## config.mk

```make
export PLATFORM = ihp-sg13g2
export DESIGN_NAME = reg_file_scoreboard
export DESIGN_NICKNAME = d
export VERILOG_FILES = /design/src/rtl/reg_file_scoreboard.sv
export SDC_FILE = /design/constraint.sdc
export NUM_CORES = 1
export LEC_CHECK = 0
export BUFFER_PORTS_ARGS = -buffer_cell sg13g2_buf_4
export CORE_MARGIN = 20
export CORE_UTILIZATION = 49
export DETAILED_ROUTE_END_ITERATION = 6
export GPL_TIMING_DRIVEN = 0
export HOLD_SLACK_MARGIN = 0.03
export PLACE_DENSITY = 0.74
export RECOVER_POWER = 25
export SYNTH_ARGS = -nofsm -noshare
export SYNTH_HDL_FRONTEND = slang
export SYNTH_SLANG_ARGS = --single-unit
export TNS_END_PERCENT = 50
```

## constraint.sdc

```tcl
create_clock -name clk -period 1.7 [get_ports clk]
set_input_delay 0.085 -clock clk [delete_from_list [all_inputs] [get_ports clk]]
set_output_delay 0.085 -clock clk [all_outputs]
set_load 0.01 [all_outputs]
```

## src/rtl/reg_file_scoreboard.sv

```systemverilog
// Register file with post-reset clearing sweep and a per-register busy scoreboard.
// Optional same-cycle write-to-read bypass is enabled by defining REGFILE_BYPASS_EN.
module reg_file_scoreboard #(
   parameter int DATA_W = 32,
   parameter int ADDR_W = 5
) (
   input  logic              clk,
   input  logic              rst_n,
   input  logic [ADDR_W-1:0] ra1,
   input  logic [ADDR_W-1:0] ra2,
   output logic [DATA_W-1:0] rd1,
   output logic [DATA_W-1:0] rd2,
   output logic              busy1,
   output logic              busy2,
   input  logic              we,
   input  logic [ADDR_W-1:0] wa,
   input  logic [DATA_W-1:0] wd,
   input  logic              iss_v,
   input  logic [ADDR_W-1:0] iss_a,
   output logic              ready
);

   localparam int NREG = 2 ** ADDR_W;

   localparam logic [0:0] S_CLEAR = 1'b0;
   localparam logic [0:0] S_READY = 1'b1;

   logic [0:0]        state_q, state_d;
   logic [ADDR_W-1:0] idx_q, idx_d;
   logic [NREG-1:0]   busy_q, busy_d;
   logic [DATA_W-1:0] regs_q [NREG];

   logic wr_en;

   assign ready = (state_q == S_READY);
   assign wr_en = ready && we && (wa != '0);

   always_comb begin
      state_d = state_q;
      idx_d   = idx_q;
      if (state_q == S_CLEAR) begin
         if (&idx_q) begin
            state_d = S_READY;
         end else begin
            idx_d = idx_q + ADDR_W'(1);
         end
      end
   end

   // Clear before set so a same-address issue wins over the write.
   always_comb begin
      busy_d = busy_q;
      if (ready) begin
         if (we) begin
            busy_d[wa] = 1'b0;
         end
         if (iss_v && (iss_a != '0)) begin
            busy_d[iss_a] = 1'b1;
         end
      end
      busy_d[0] = 1'b0;
   end

   always_ff @(posedge clk or negedge rst_n) begin
      if (!rst_n) begin
         state_q <= S_CLEAR;
         idx_q   <= ADDR_W'(1);
         busy_q  <= '0;
      end else begin
         state_q <= state_d;
         idx_q   <= idx_d;
         busy_q  <= busy_d;
      end
   end

   // Storage has no reset; contents are zeroed by the sweep instead.
   always_ff @(posedge clk) begin
      if (wr_en) begin
         regs_q[wa] <= wd;
      end else if (state_q == S_CLEAR) begin
         regs_q[idx_q] <= '0;
      end
   end

   always_comb begin
      rd1 = '0;
      rd2 = '0;
      if (ready && (ra1 != '0)) rd1 = regs_q[ra1];
      if (ready && (ra2 != '0)) rd2 = regs_q[ra2];
`ifdef REGFILE_BYPASS_EN
      if (wr_en && (ra1 == wa)) rd1 = wd;
      if (wr_en && (ra2 == wa)) rd2 = wd;
`else
`endif
   end

   assign busy1 = busy_q[ra1];
   assign busy2 = busy_q[ra2];

endmodule

```

## ihp-sg13g2_excerpts/config.mk

```make
# Excerpt of ihp-sg13g2/config.mk
# A value set with ?= is a default, which the design's own settings replace.
export DONT_USE_CELLS += \
sg13g2_lgcp_1 \
sg13g2_sighold \
sg13g2_slgcp_1 \
sg13g2_dfrbp_2
export IO_PLACER_V ?= Metal2
export IO_PLACER_H ?= Metal3
export CORE_MARGIN ?= 17.5
export PLACE_DENSITY ?= 0.65
export MIN_ROUTING_LAYER    ?= Metal2
export MAX_ROUTING_LAYER    ?= Metal5
```

## ihp-sg13g2_excerpts/tech.lef

```lef
# Excerpt of ihp-sg13g2/lef/sg13g2_tech.lef
LAYER Metal1
  TYPE ROUTING ;
  DIRECTION HORIZONTAL ;
  PITCH 0.42 ;
  WIDTH 0.16 ;
END Metal1
LAYER Metal2
  TYPE ROUTING ;
  DIRECTION VERTICAL ;
  PITCH 0.48 ;
  WIDTH 0.20 ;
END Metal2
LAYER Metal3
  TYPE ROUTING ;
  DIRECTION HORIZONTAL ;
  PITCH 0.42 ;
  WIDTH 0.20 ;
END Metal3
LAYER Metal4
  TYPE ROUTING ;
  DIRECTION VERTICAL ;
  PITCH 0.48 ;
  WIDTH 0.20 ;
END Metal4
LAYER Metal5
  TYPE ROUTING ;
  DIRECTION HORIZONTAL ;
  PITCH 0.42 ;
  WIDTH 0.20 ;
END Metal5
# Excerpt of ihp-sg13g2/lef/sg13g2_stdcell.lef
SITE CoreSite
  CLASS CORE ;
  SIZE 0.48 BY 3.78 ;
END CoreSite
```

## ihp-sg13g2_excerpts/setRC.tcl

```tcl
# Excerpt of ihp-sg13g2/setRC.tcl
# Resistance in kohm and capacitance in pF, per um of wire. Final timing uses extracted values instead.
set_layer_rc -layer Metal2 -resistance 2.53519E-03 -capacitance 1.69121E-04
set_layer_rc -layer Metal3 -resistance 1.54329E-03 -capacitance 1.82832E-04
set_layer_rc -layer Metal4 -resistance 6.31424E-04 -capacitance 1.66454E-04
set_layer_rc -layer Metal5 -resistance 6.84051E-04 -capacitance 8.57431E-05
set_wire_rc -signal -resistance 2.07259E-03 -capacitance 1.73072E-04
set_wire_rc -clock -resistance 2.48603E-03 -capacitance 1.44812E-04
```

## ihp-sg13g2_excerpts/cells.lib

```liberty
/* An excerpt, not the whole library; the values are those that the flow read. Cells: for some kinds
   of gate, the type with the most total area after synthesis of run 1. Some cells of the worst
   setup path after synthesis of run 1 are included. Some of that path's arcs have their delay
   table, with only the index points near the path's slews and loads. Everything else is left out.
   */
/* ihp-sg13g2/lib/sg13g2_stdcell_typ_1p20V_25C.lib */
library (sg13g2_stdcell_typ_1p20V_25C) {
  delay_model : table_lookup;
  capacitive_load_unit (1,pf);
  leakage_power_unit : "1pW";
  time_unit : "1ns";
  voltage_unit : "1V";
  nom_temperature : 25;
  nom_voltage : 1.2;
  operating_conditions (sg13g2_stdcell_typ_1p20V_25C) {
    process : 1;
    temperature : 25;
    voltage : 1.2;
  }
  lu_table_template (TIMING_DELAY_7x7ds1) {
    variable_1 : input_net_transition;
    variable_2 : total_output_net_capacitance;
  }
  cell (sg13g2_buf_16) {
    area : 45.36;
    pin (X) {
      direction : "output";
      function : "A";
      max_capacitance : 4.8;
      timing () {
        related_pin : "A";
        timing_sense : positive_unate;
        timing_type : combinational;
        cell_rise (TIMING_DELAY_7x7ds1) {
          index_1 ("0.0186, 0.0966, 0.174");
          index_2 ("0.001, 0.3744, 0.624");
          values ( \
            "0.0559696, 0.129942, 0.174003", \
            "0.09361, 0.168776, 0.212744", \
            "0.118026, 0.195208, 0.238981" \
          );
        }
        cell_fall (TIMING_DELAY_7x7ds1) {
          index_1 ("0.0186, 0.0966, 0.174");
          index_2 ("0.001, 0.3744");
          values ( \
            "0.0631229, 0.12956", \
            "0.100157, 0.167888", \
            "0.124746, 0.194519" \
          );
        }
      }
    }
    pin (A) {
      direction : "input";
      capacitance : 0.0170499;
    }
  }
  cell (sg13g2_buf_8) {
    area : 23.5872;
    pin (X) {
      direction : "output";
      function : "A";
      max_capacitance : 2.4;
      timing () {
        related_pin : "A";
        timing_sense : positive_unate;
        timing_type : combinational;
        cell_fall (TIMING_DELAY_7x7ds1) {
          index_1 ("0.0966, 0.174");
          index_2 ("0.001, 0.1872, 0.312");
          values ( \
            "0.100198, 0.166951, 0.202729", \
            "0.124937, 0.193854, 0.229647" \
          );
        }
      }
    }
    pin (A) {
      direction : "input";
      capacitance : 0.00856578;
    }
  }
  cell (sg13g2_dfrbpq_1) {
    area : 48.9888;
    cell_leakage_power : 510.516;
    pin (Q) {
      direction : "output";
      function : "IQ";
      max_capacitance : 0.3;
      timing () {
        related_pin : "CLK";
        timing_sense : non_unate;
        timing_type : rising_edge;
        cell_rise (TIMING_DELAY_7x7ds1) {
          index_1 ("0.0186, 0.0966");
          index_2 ("0.0234, 0.039, 0.0648");
          values ( \
            "0.221556, 0.264872, 0.336742", \
            "0.259702, 0.303134, 0.374646" \
          );
        }
      }
    }
    pin (CLK) {
      direction : "input";
      capacitance : 0.00276968;
    }
    pin (D) {
      direction : "input";
      capacitance : 0.00141962;
    }
    pin (RESET_B) {
      direction : "input";
      capacitance : 0.00508666;
    }
    ff (IQ,IQN) {
      clear : "RESET_B'";
      clocked_on : "CLK";
      next_state : "D";
    }
  }
  cell (sg13g2_mux4_1) {
    area : 38.1024;
    cell_leakage_power : 464.975;
    pin (X) {
      direction : "output";
      function : "(A0*(!S0*!S1))+(A1*(S0*!S1))+(A2*(!S0*S1))+(A3*(S0*S1))";
      max_capacitance : 0.3;
    }
    pin (A0) {
      direction : "input";
      capacitance : 0.0027824;
    }
    pin (A1) {
      direction : "input";
      capacitance : 0.00275974;
    }
    pin (A2) {
      direction : "input";
      capacitance : 0.00278105;
    }
    pin (A3) {
      direction : "input";
      capacitance : 0.00284281;
    }
    pin (S0) {
      direction : "input";
      capacitance : 0.00824878;
    }
    pin (S1) {
      direction : "input";
      capacitance : 0.00501805;
    }
  }
  cell (sg13g2_nand2_1) {
    area : 7.2576;
    cell_leakage_power : 81.2456;
    pin (Y) {
      direction : "output";
      function : "!(A*B)";
      max_capacitance : 0.3;
      timing () {
        related_pin : "A";
        timing_sense : negative_unate;
        timing_type : combinational;
        cell_fall (TIMING_DELAY_7x7ds1) {
          index_1 ("0.0186, 0.0966");
          index_2 ("0.001, 0.0234, 0.039");
          values ( \
            "0.0301493, 0.124142, 0.187883", \
            "0.0529312, 0.165599, 0.230177" \
          );
        }
      }
    }
    pin (A) {
      direction : "input";
      capacitance : 0.00288593;
    }
    pin (B) {
      direction : "input";
      capacitance : 0.00297812;
    }
  }
  cell (sg13g2_nand4_1) {
    area : 10.8864;
    pin (Y) {
      direction : "output";
      function : "!(A*B*C*D)";
      max_capacitance : 0.3;
      timing () {
        related_pin : "B";
        timing_sense : negative_unate;
        timing_type : combinational;
        cell_fall (TIMING_DELAY_7x7ds1) {
          index_1 ("0.0186, 0.0966");
          index_2 ("0.001, 0.0234");
          values ( \
            "0.0712232, 0.249198", \
            "0.0971045, 0.281225" \
          );
        }
      }
    }
    pin (A) {
      direction : "input";
      capacitance : 0.00287103;
    }
    pin (B) {
      direction : "input";
      capacitance : 0.00301034;
    }
    pin (C) {
      direction : "input";
      capacitance : 0.00302907;
    }
    pin (D) {
      direction : "input";
      capacitance : 0.00299934;
    }
  }
  cell (sg13g2_o21ai_1) {
    area : 9.072;
    cell_leakage_power : 126.64;
    pin (Y) {
      direction : "output";
      function : "!((A1+A2)*B1)";
      max_capacitance : 0.3;
      timing () {
        related_pin : "A2";
        timing_sense : negative_unate;
        timing_type : combinational;
        cell_rise (TIMING_DELAY_7x7ds1) {
          index_1 ("0.0186, 0.0966, 0.174");
          index_2 ("0.001, 0.0234");
          values ( \
            "0.0584838, 0.216364", \
            "0.0878974, 0.251992", \
            "0.108542, 0.286795" \
          );
        }
      }
    }
    pin (A1) {
      direction : "input";
      capacitance : 0.00337155;
    }
    pin (A2) {
      direction : "input";
      capacitance : 0.0033406;
    }
    pin (B1) {
      direction : "input";
      capacitance : 0.00320963;
    }
  }
}
```

# Use of the excerpt's cells after synthesis of run 1
# synth_cell_usage
cell_type	n	total_area_um2
dfrbpq_1	1061	51977.1
mux4_1	527	20080.0
o21ai_1	1063	9643.5
nand2_1	962	6981.8
buf_8	200	4717.4
buf_16	43	1950.5
nand4_1	10	108.9
other types (26)	1046	12470.3
total	4912	107929.5

# Worst setup path after synthesis of run 1, arc by arc
# No wires, ideal clock.
# synth_path_start
kind	flip-flop to flip-flop
launch_clk_at_ns	0.0000
# synth_arcs
cell_type	pins	edges	input_slew_ns	fanout	load_cap_pF	cell_delay_ns	out_arrival_ns
dfrbpq_1	CLK -> Q	rise -> rise	0.0000	2	0.0273	0.2234	0.2234
buf_16	A -> X	rise -> rise	0.1189	6	0.0393	0.1084	0.3318
buf_16	A -> X	rise -> rise	0.0283	10	0.0458	0.0696	0.4014
nand2_1	A -> Y	rise -> fall	0.0258	1	0.0032	0.0414	0.4428
o21ai_1	A2 -> Y	fall -> rise	0.0320	1	0.0087	0.1182	0.5610
buf_8	A -> X	rise -> rise	0.1225	8	0.0241	0.1112	0.6722
nand4_1	B -> Y	rise -> fall	0.0303	1	0.0084	0.1344	0.8066
buf_8	A -> X	fall -> fall	0.1294	10	0.1120	0.1510	0.9576
buf_16	A -> X	fall -> fall	0.0594	10	0.0504	0.0914	1.0490
o21ai_1	A1 -> Y	fall -> rise	0.0266	1	0.0014	0.0727	1.1216
# synth_capture
arrival_time_ns	1.1216
t_required_ns	1.5697
slack_ns	0.4481

==> out/qor.yml, run 1 <==
status: "finished with violations"
violations: "max-fanout violations, negative setup slack"
die_area_mm2: 0.259
overflow: 0
comb_power_share_pct: 11.9
drt_iter0_drc: 6149
routed_wl_um: 376000
io_pins: 123
grt_pass1_wl_um: 492000
n_fill_cell: 9637
gp_congestion: 0.671
r2r_start: "ready"
r2r-end: "regs_q[4][20]"
cts_buffer_depth: 4
cts_sinks: 1061
grt_pass1_vias: 48400
synthCells: 4912
synth_comb_area_leader: "multiplexers"
setup.worst_path.end_class: "primary output"
internal_power_mw: 56.7
fin_nets: 6925
synth-compound-area-share_pct: 11.3
crit_path_start_kind: "input pin"
route.antenna.remaining_nets: 0
ys_warn_count: 1
power_frac_seq_pct: 53.6
start_util_pct: 49.5
drc: 0
reg2regPathDepth: 18
finalMaxSlewViolations: 0
ys_types: 33
p_leak_nw: 6370
clk_pin_slew_ps: 20
drv_fanout: 1
irDropWorstVdd_uv: 13300
gr-usage-all-layers_pct: 18.0
insertion_delay_ps: 420
dieHeight_um: 509
slew_headroom_pct: 78.1
wl_per_cell_um: 54.7
min_period_ps: 2060
cp_max_fo: 8
grt_max_degree: 17
diodes: 0
max_slew.worst_pin.slew_ps: 550
fmax_mhz: 485
ys_seq_elements: 1061
hold_viol: 0
finalCritPeriodShare_pct: 121
viasPerCell: 7.65
row_count: 123
min-delay-path-class: "input pin to flip-flop"
setup_viol: 881
endpoint: "rd1[18]"
power_switching_share_pct: 19.7
synthToLayoutAreaGrowth_pct: 26.9
antenna_found_initial: 0
rsz0062_at_grt: "true"
path_class: "input pin to primary output"
io_buffers: 105
cts_root_buf: "buf_16"
rrSetupSlack_ps: -240
setup_slack_ps: -364
p_per_area_mw_per_mm2: 516
die_x_um: 509
ys_seq_area_share_pct: 48.2
drt_first_pass_iters: 5
drive_above_1_share_pct: 20.1
vias: 52600
dp_hpwl_um: 294000
taps: 0
synth_area_mm2: 0.108
setup_tns_ps: -69510
fin_util_pct: 62.8
cts-buffers-inserted: 182
power.switching_mw: 13.9
critPathLaunch: "ra1[0]"
p_clk_share_pct: 34.5
avgSynthCellArea_um2: 22.0
clock_skew_ps: 16.4
muxShareOfSynthArea_pct: 22.0
cts_tree: "built"
core-area_mm2: 0.218
synthSimpleGateAreaFrac_pct: 9.08
critPathArrivalTime_ps: 1980
crit_required_ps: 1620
synth_xor_area_share_pct: 0.0134
maxCapViolCount: 0
cts_max_level: 5
==> cell type report <==
type                       count  area [um2]  area share [%]
timing repair buffer         758       12100            8.81
clock buffer                 188        8510            6.21
buffer                       599       10800            7.87
sequential                  1061       52000            38.0
multi-input combinational   3239       46100            33.7
inverter                       4        34.5          0.0252
tie                         1024        7430            5.43
==> state kept, by name (all words and copies together), names as in the netlist <==
name	flops
ready	1
busy_q	31
idx_q	5
regs_q	1024
==> routing by layer <==
layer	up-vias	part of all wire, %	track usage, %	wire, um
Metal2	25300	41	39.4	153000
Metal1	22300	-	-	-
Metal4	492	15	5.31	56600
Metal3	4453	42	27.9	158000
Metal5	-	2.2	0.892	8150
==> cell usage after synthesis <==
cell	instances	area [um2]
nand2_1	962	6980
nor2_2	1	10.9
dfrbpq_1	1061	52000
a21o_1	3	38.1
buf_8	200	4720
xor2_1	1	14.5
and2_1	35	318
tiehi	1	7.26
buf_4	100	1450
nor2b_1	43	390
or2_1	6	54.4
o21ai_1	1063	9640
buf_1	178	1290
mux4_1	527	20100
nand3b_1	5	63.5
inv_4	1	10.9
inv_1	3	16.3
a21oi_1	67	608
a21o_2	1	14.5
mux2_1	200	3630
nor2_1	13	94.3
buf_16	43	1950
nor2b_2	2	25.4
nand2_2	113	1230
and4_1	1	14.5
a221oi_1	129	1870
nor3_1	8	72.6
nand4_1	10	109
nand3_1	38	345
buf_2	86	780
nor3_2	2	32.7
nand2b_1	7	63.5
a22oi_1	2	21.7
==> power groups by stage <==
stage	logic (mW)	registers, mW	clock network [mW]
2_1_floorplan	4.71	37.5	0
3_3_place_gp	6.78	37.9	0
3_5_place_dp	7.33	38.0	0
4_1_cts	7.84	37.7	24.0
5_1_grt	8.64	37.9	25.0
6_report	8.39	37.8	24.4
==> worst min-delay path by stage <==
stage | slack (ps) | end | cells after the start | start
2_1_floorplan | 180 | busy_q[10] | 0 | rst_n
3_3_place_gp | 280 | regs_q[0][21] | 1 | regs_q[0][21]
3_5_place_dp | 280 | regs_q[0][17] | 1 | regs_q[0][17]
4_1_cts | 30 | regs_q[3][20] | 4 | wd[20]
5_1_grt | 40 | regs_q[3][23] | 4 | wd[23]
6_report | 110 | regs_q[3][18] | 4 | wd[18]
==> worst max-delay path, cell delays in order <==
cell and delay [ps]:
buf_4 140, buf_8 120, buf_4 140, buf_2 320
mux4_1 320, mux2_1 150, a221oi_1 400, a21oi_2 170
buf_8 120
==> stage by stage <==
| step | setup slack, ps | hold slack (ps) | std cells | instance area [um2] | power, mW |
|---|---|---|---|---|---|
| floorplan | 448 | 182 | 5935 | 115000 | 42.2 |
| global placement | -371 | 278 | 6040 | 117000 | 44.6 |
| detailed placement | -1690 | 279 | 6551 | 121000 | 45.3 |
| CTS | -343 | 32.1 | 6833 | 135000 | 69.6 |
| global route | -323 | 38.3 | 6873 | 137000 | 71.6 |
| finish | -364 | 106 | 6873 | 137000 | 70.6 |
==> cell families (layout without fill, tap and decap cells) <==
family                 count (synthesis)  in the layout
XOR/XNOR                               1              1
AND/OR/NAND/NOR                     1246           1246
buffers and inverters                611           1549
other                                  1           1024
flip-flops                          1061           1061
AO/OA/AOI/OAI                       1265           1265
multiplexers                         727            727
==> layout by cell type (no fill, tap or decap), types with 3 or more instances in the layout <==
cell	instances
nor2_1	12
a221oi_1	129
mux2_1	191
a21oi_2	59
nand3b_1	5
inv_1	3
and2_1	32
nand2b_1	7
buf_16	274
nor3_2	6
mux4_1	527
nand3_1	38
buf_8	426
tiehi	1024
buf_2	190
a21o_1	3
dlygate4sd3_1	45
nand2_2	120
nor2b_1	43
or2_1	6
a21oi_1	8
o21ai_1	1063
nand4_1	10
buf_4	273
nor3_1	4
mux2_2	9
buf_1	337
dfrbpq_2	14
dfrbpq_1	1047
and2_2	3
nand2_1	955
==> what timing repair did <==
action	in CTS	in global routing
setup buffers	55	48
endpoints found under the hold margin	63	0
hold buffers	45	0
cloned	0	0
resized for setup	913	236
pin swaps	41	67
endpoints found under the setup margin	1121	989
No activity file was read; power rests on OpenSTA's default activity.
==> run 2: changes to the inputs <==
SETUP_SLACK_MARGIN = 0.15   (was unset)
TNS_END_PERCENT = 10   (was 50)
==> out/qor.yml, run 2 (synthesis gave the netlist of run 1 again) <==
final_common_cell: "o21ai_1"
viasPerCell: 7.72  # +0.94%
mostFrequentLayoutCells: "1063 x o21ai_1, 1060 x dfrbpq_1, 1024 x tiehi"
routed_wl_um: 379000  # +0.91%
fmax_mhz: 456  # -5.8%
hold_viol: 0  # unchanged
grt_pass1_wl_um: 494000  # +0.48%
setup.worst_path.end_class: "primary output"
dpl_worst_slack_ps: -1690  # unchanged
synthToLayoutAreaGrowth_pct: 27.7
cts_buffer_depth: 4  # unchanged
die_x_um: 509  # unchanged
violations: "max-fanout violations, negative setup slack"
setup_viol: 981  # +11%
setup_slack_ps: -491  # -127 ps
cts-buffers-inserted: 182  # unchanged
grt_pass1_vias: 48400  # +0.043%
gr-usage-all-layers_pct: 18.0  # +0.022 points
irDropWorstVdd_uv: 17900  # +35%
antenna_found_initial: 0  # unchanged
drt_iter0_drc: 6780  # +10%
max_slew.worst_pin.slew_ps: 708  # +158 ps
fin_cells: 6902  # +0.42%
rsz0062_at_grt: "true"
reg_top3: "regs_q: 1024 flops, busy_q: 31 flops, idx_q: 5 flops"
maxCapViolCount: 0  # unchanged
grt_max_degree: 17  # unchanged
wl_per_cell_um: 55.0  # +0.48%
dp_cells: 6551  # unchanged
finalMaxSlewViolations: 0  # unchanged
path_class: "input pin to primary output"
crit_required_ps: 1620  # about the same
overflow: 0  # unchanged
diodes: 0  # unchanged
largest_reg_flops: 1024  # unchanged
critPathArrivalTime_ps: 2110  # +130 ps
placed_area_mm2: 0.121  # unchanged
drv_fanout: 1  # unchanged
path_cells: "buf_4, buf_8, buf_2, buf_1, mux4_1, mux2_1, a221oi_1, a21oi_2, buf_4"
taps: 0  # unchanged
cts_sinks: 1061  # unchanged
vias: 53300  # +1.4%
start_util_pct: 49.5  # unchanged
insertion_delay_ps: 420  # about the same
route.antenna.remaining_nets: 0  # unchanged
fin_nets: 6954  # +0.42%
die_area_mm2: 0.259  # unchanged
fin_area_mm2: 0.138  # +0.67%
cts_max_level: 5  # unchanged
p_per_area_mw_per_mm2: 512  # -0.68%
gp_congestion: 0.671  # unchanged
cts_tree: "built"
cp_max_fo: 8  # unchanged
finalCritPeriodShare_pct: 129  # +7.5 points
io_buffers: 105  # unchanged
crit_path_start_kind: "input pin"
fin_util_pct: 63.2  # +0.42 points
core-area_mm2: 0.218  # unchanged
min_period_ps: 2190  # +127 ps
min-delay-path-class: "input pin to flip-flop"
dp_hpwl_um: 294000  # unchanged
clock_skew_ps: 16.5  # +0.0667 ps
status: "finished with violations"
cp_slowest_cell: "buf_1"
largest-register: "regs_q"
cp_slowest_stage_delay_ps: 470  # +70 ps
dieHeight_um: 509  # unchanged
drc: 0  # unchanged
crit_path_frequent_cell: "buf_4"
cts_root_buf: "buf_16"
drive_above_1_share_pct: 19.7  # -0.33 points
drt_first_pass_iters: 5  # unchanged
p_leak_nw: 6330  # -0.59%
row_count: 123  # unchanged
n_fill_cell: 9531  # -1.1%
hold_slack_ps: 98.3  # -7.29 ps
io_pins: 123  # unchanged
slew_headroom_pct: 71.8  # -6.3 points
clk_pin_slew_ps: 20  # about the same
## run 2: layout make-up
class	instances	area (um2)	share of cell area, %
flip-flops and latches	1061	52000	37.7
clock buffers	188	8510	6.17
inverters	4	27.2	0.0197
tie cells	1024	7430	5.39
repair buffers	779	12500	9.04
multi-input cells	3239	46200	33.5
plain buffers	607	11300	8.18
## run 2: per-layer routing
metal,global-route usage [%],vias up,share of wire [%],routed length [um]
Metal2,39.9,25800,40,153000
Metal4,4.86,408,16,60000
Metal1,-,22300,-,-
Metal3,28.4,4767,42,160000
Metal5,0.377,-,1.5,5790
## run 2: final timing paths
check,startpoint,end,slack (ps),depth (start not counted)
max reg2reg,ready,regs_q[15][0],-440,20
min in group asynchronous,rst_n,busy_q[6],510,3
max in group asynchronous,rst_n,busy_q[2],840,4
max,ra1[0],rd1[18],-490,9
min reg2reg,regs_q[0][25],regs_q[0][25],290,1
min,wd[18],regs_q[3][18],100,4
## run 2: stage by stage
stage                     setup TNS [ps]  power (mW)
after floorplan                        0        42.2
after global placement             -6980        44.6
after detailed placement         -800590        45.3
after CTS                        -175890        69.5
after global routing             -252630        71.5
final                            -193110        70.6
## run 2: what timing repair did
item                                     CTS  global route
hold buffers                              47             0
setup buffers                             55            61
gates resized for setup                  677           420
endpoints found under the hold margin     70             0
endpoints found under the setup margin  1121          1092
pin swaps                                 39            31
## run 2: power breakdown
part	switching, mW	internal [mW]
logic	4.39	3.94
clock network	8.36	16.1
registers	1.23	36.6
total	14.0	56.6
## run 2: worst max-delay path, delay by kind of cell
family | cells | cell delay (ps)
buffers and inverters | 5 | 1030
muxes | 2 | 410
AOI/OAI and AO/OA | 2 | 560
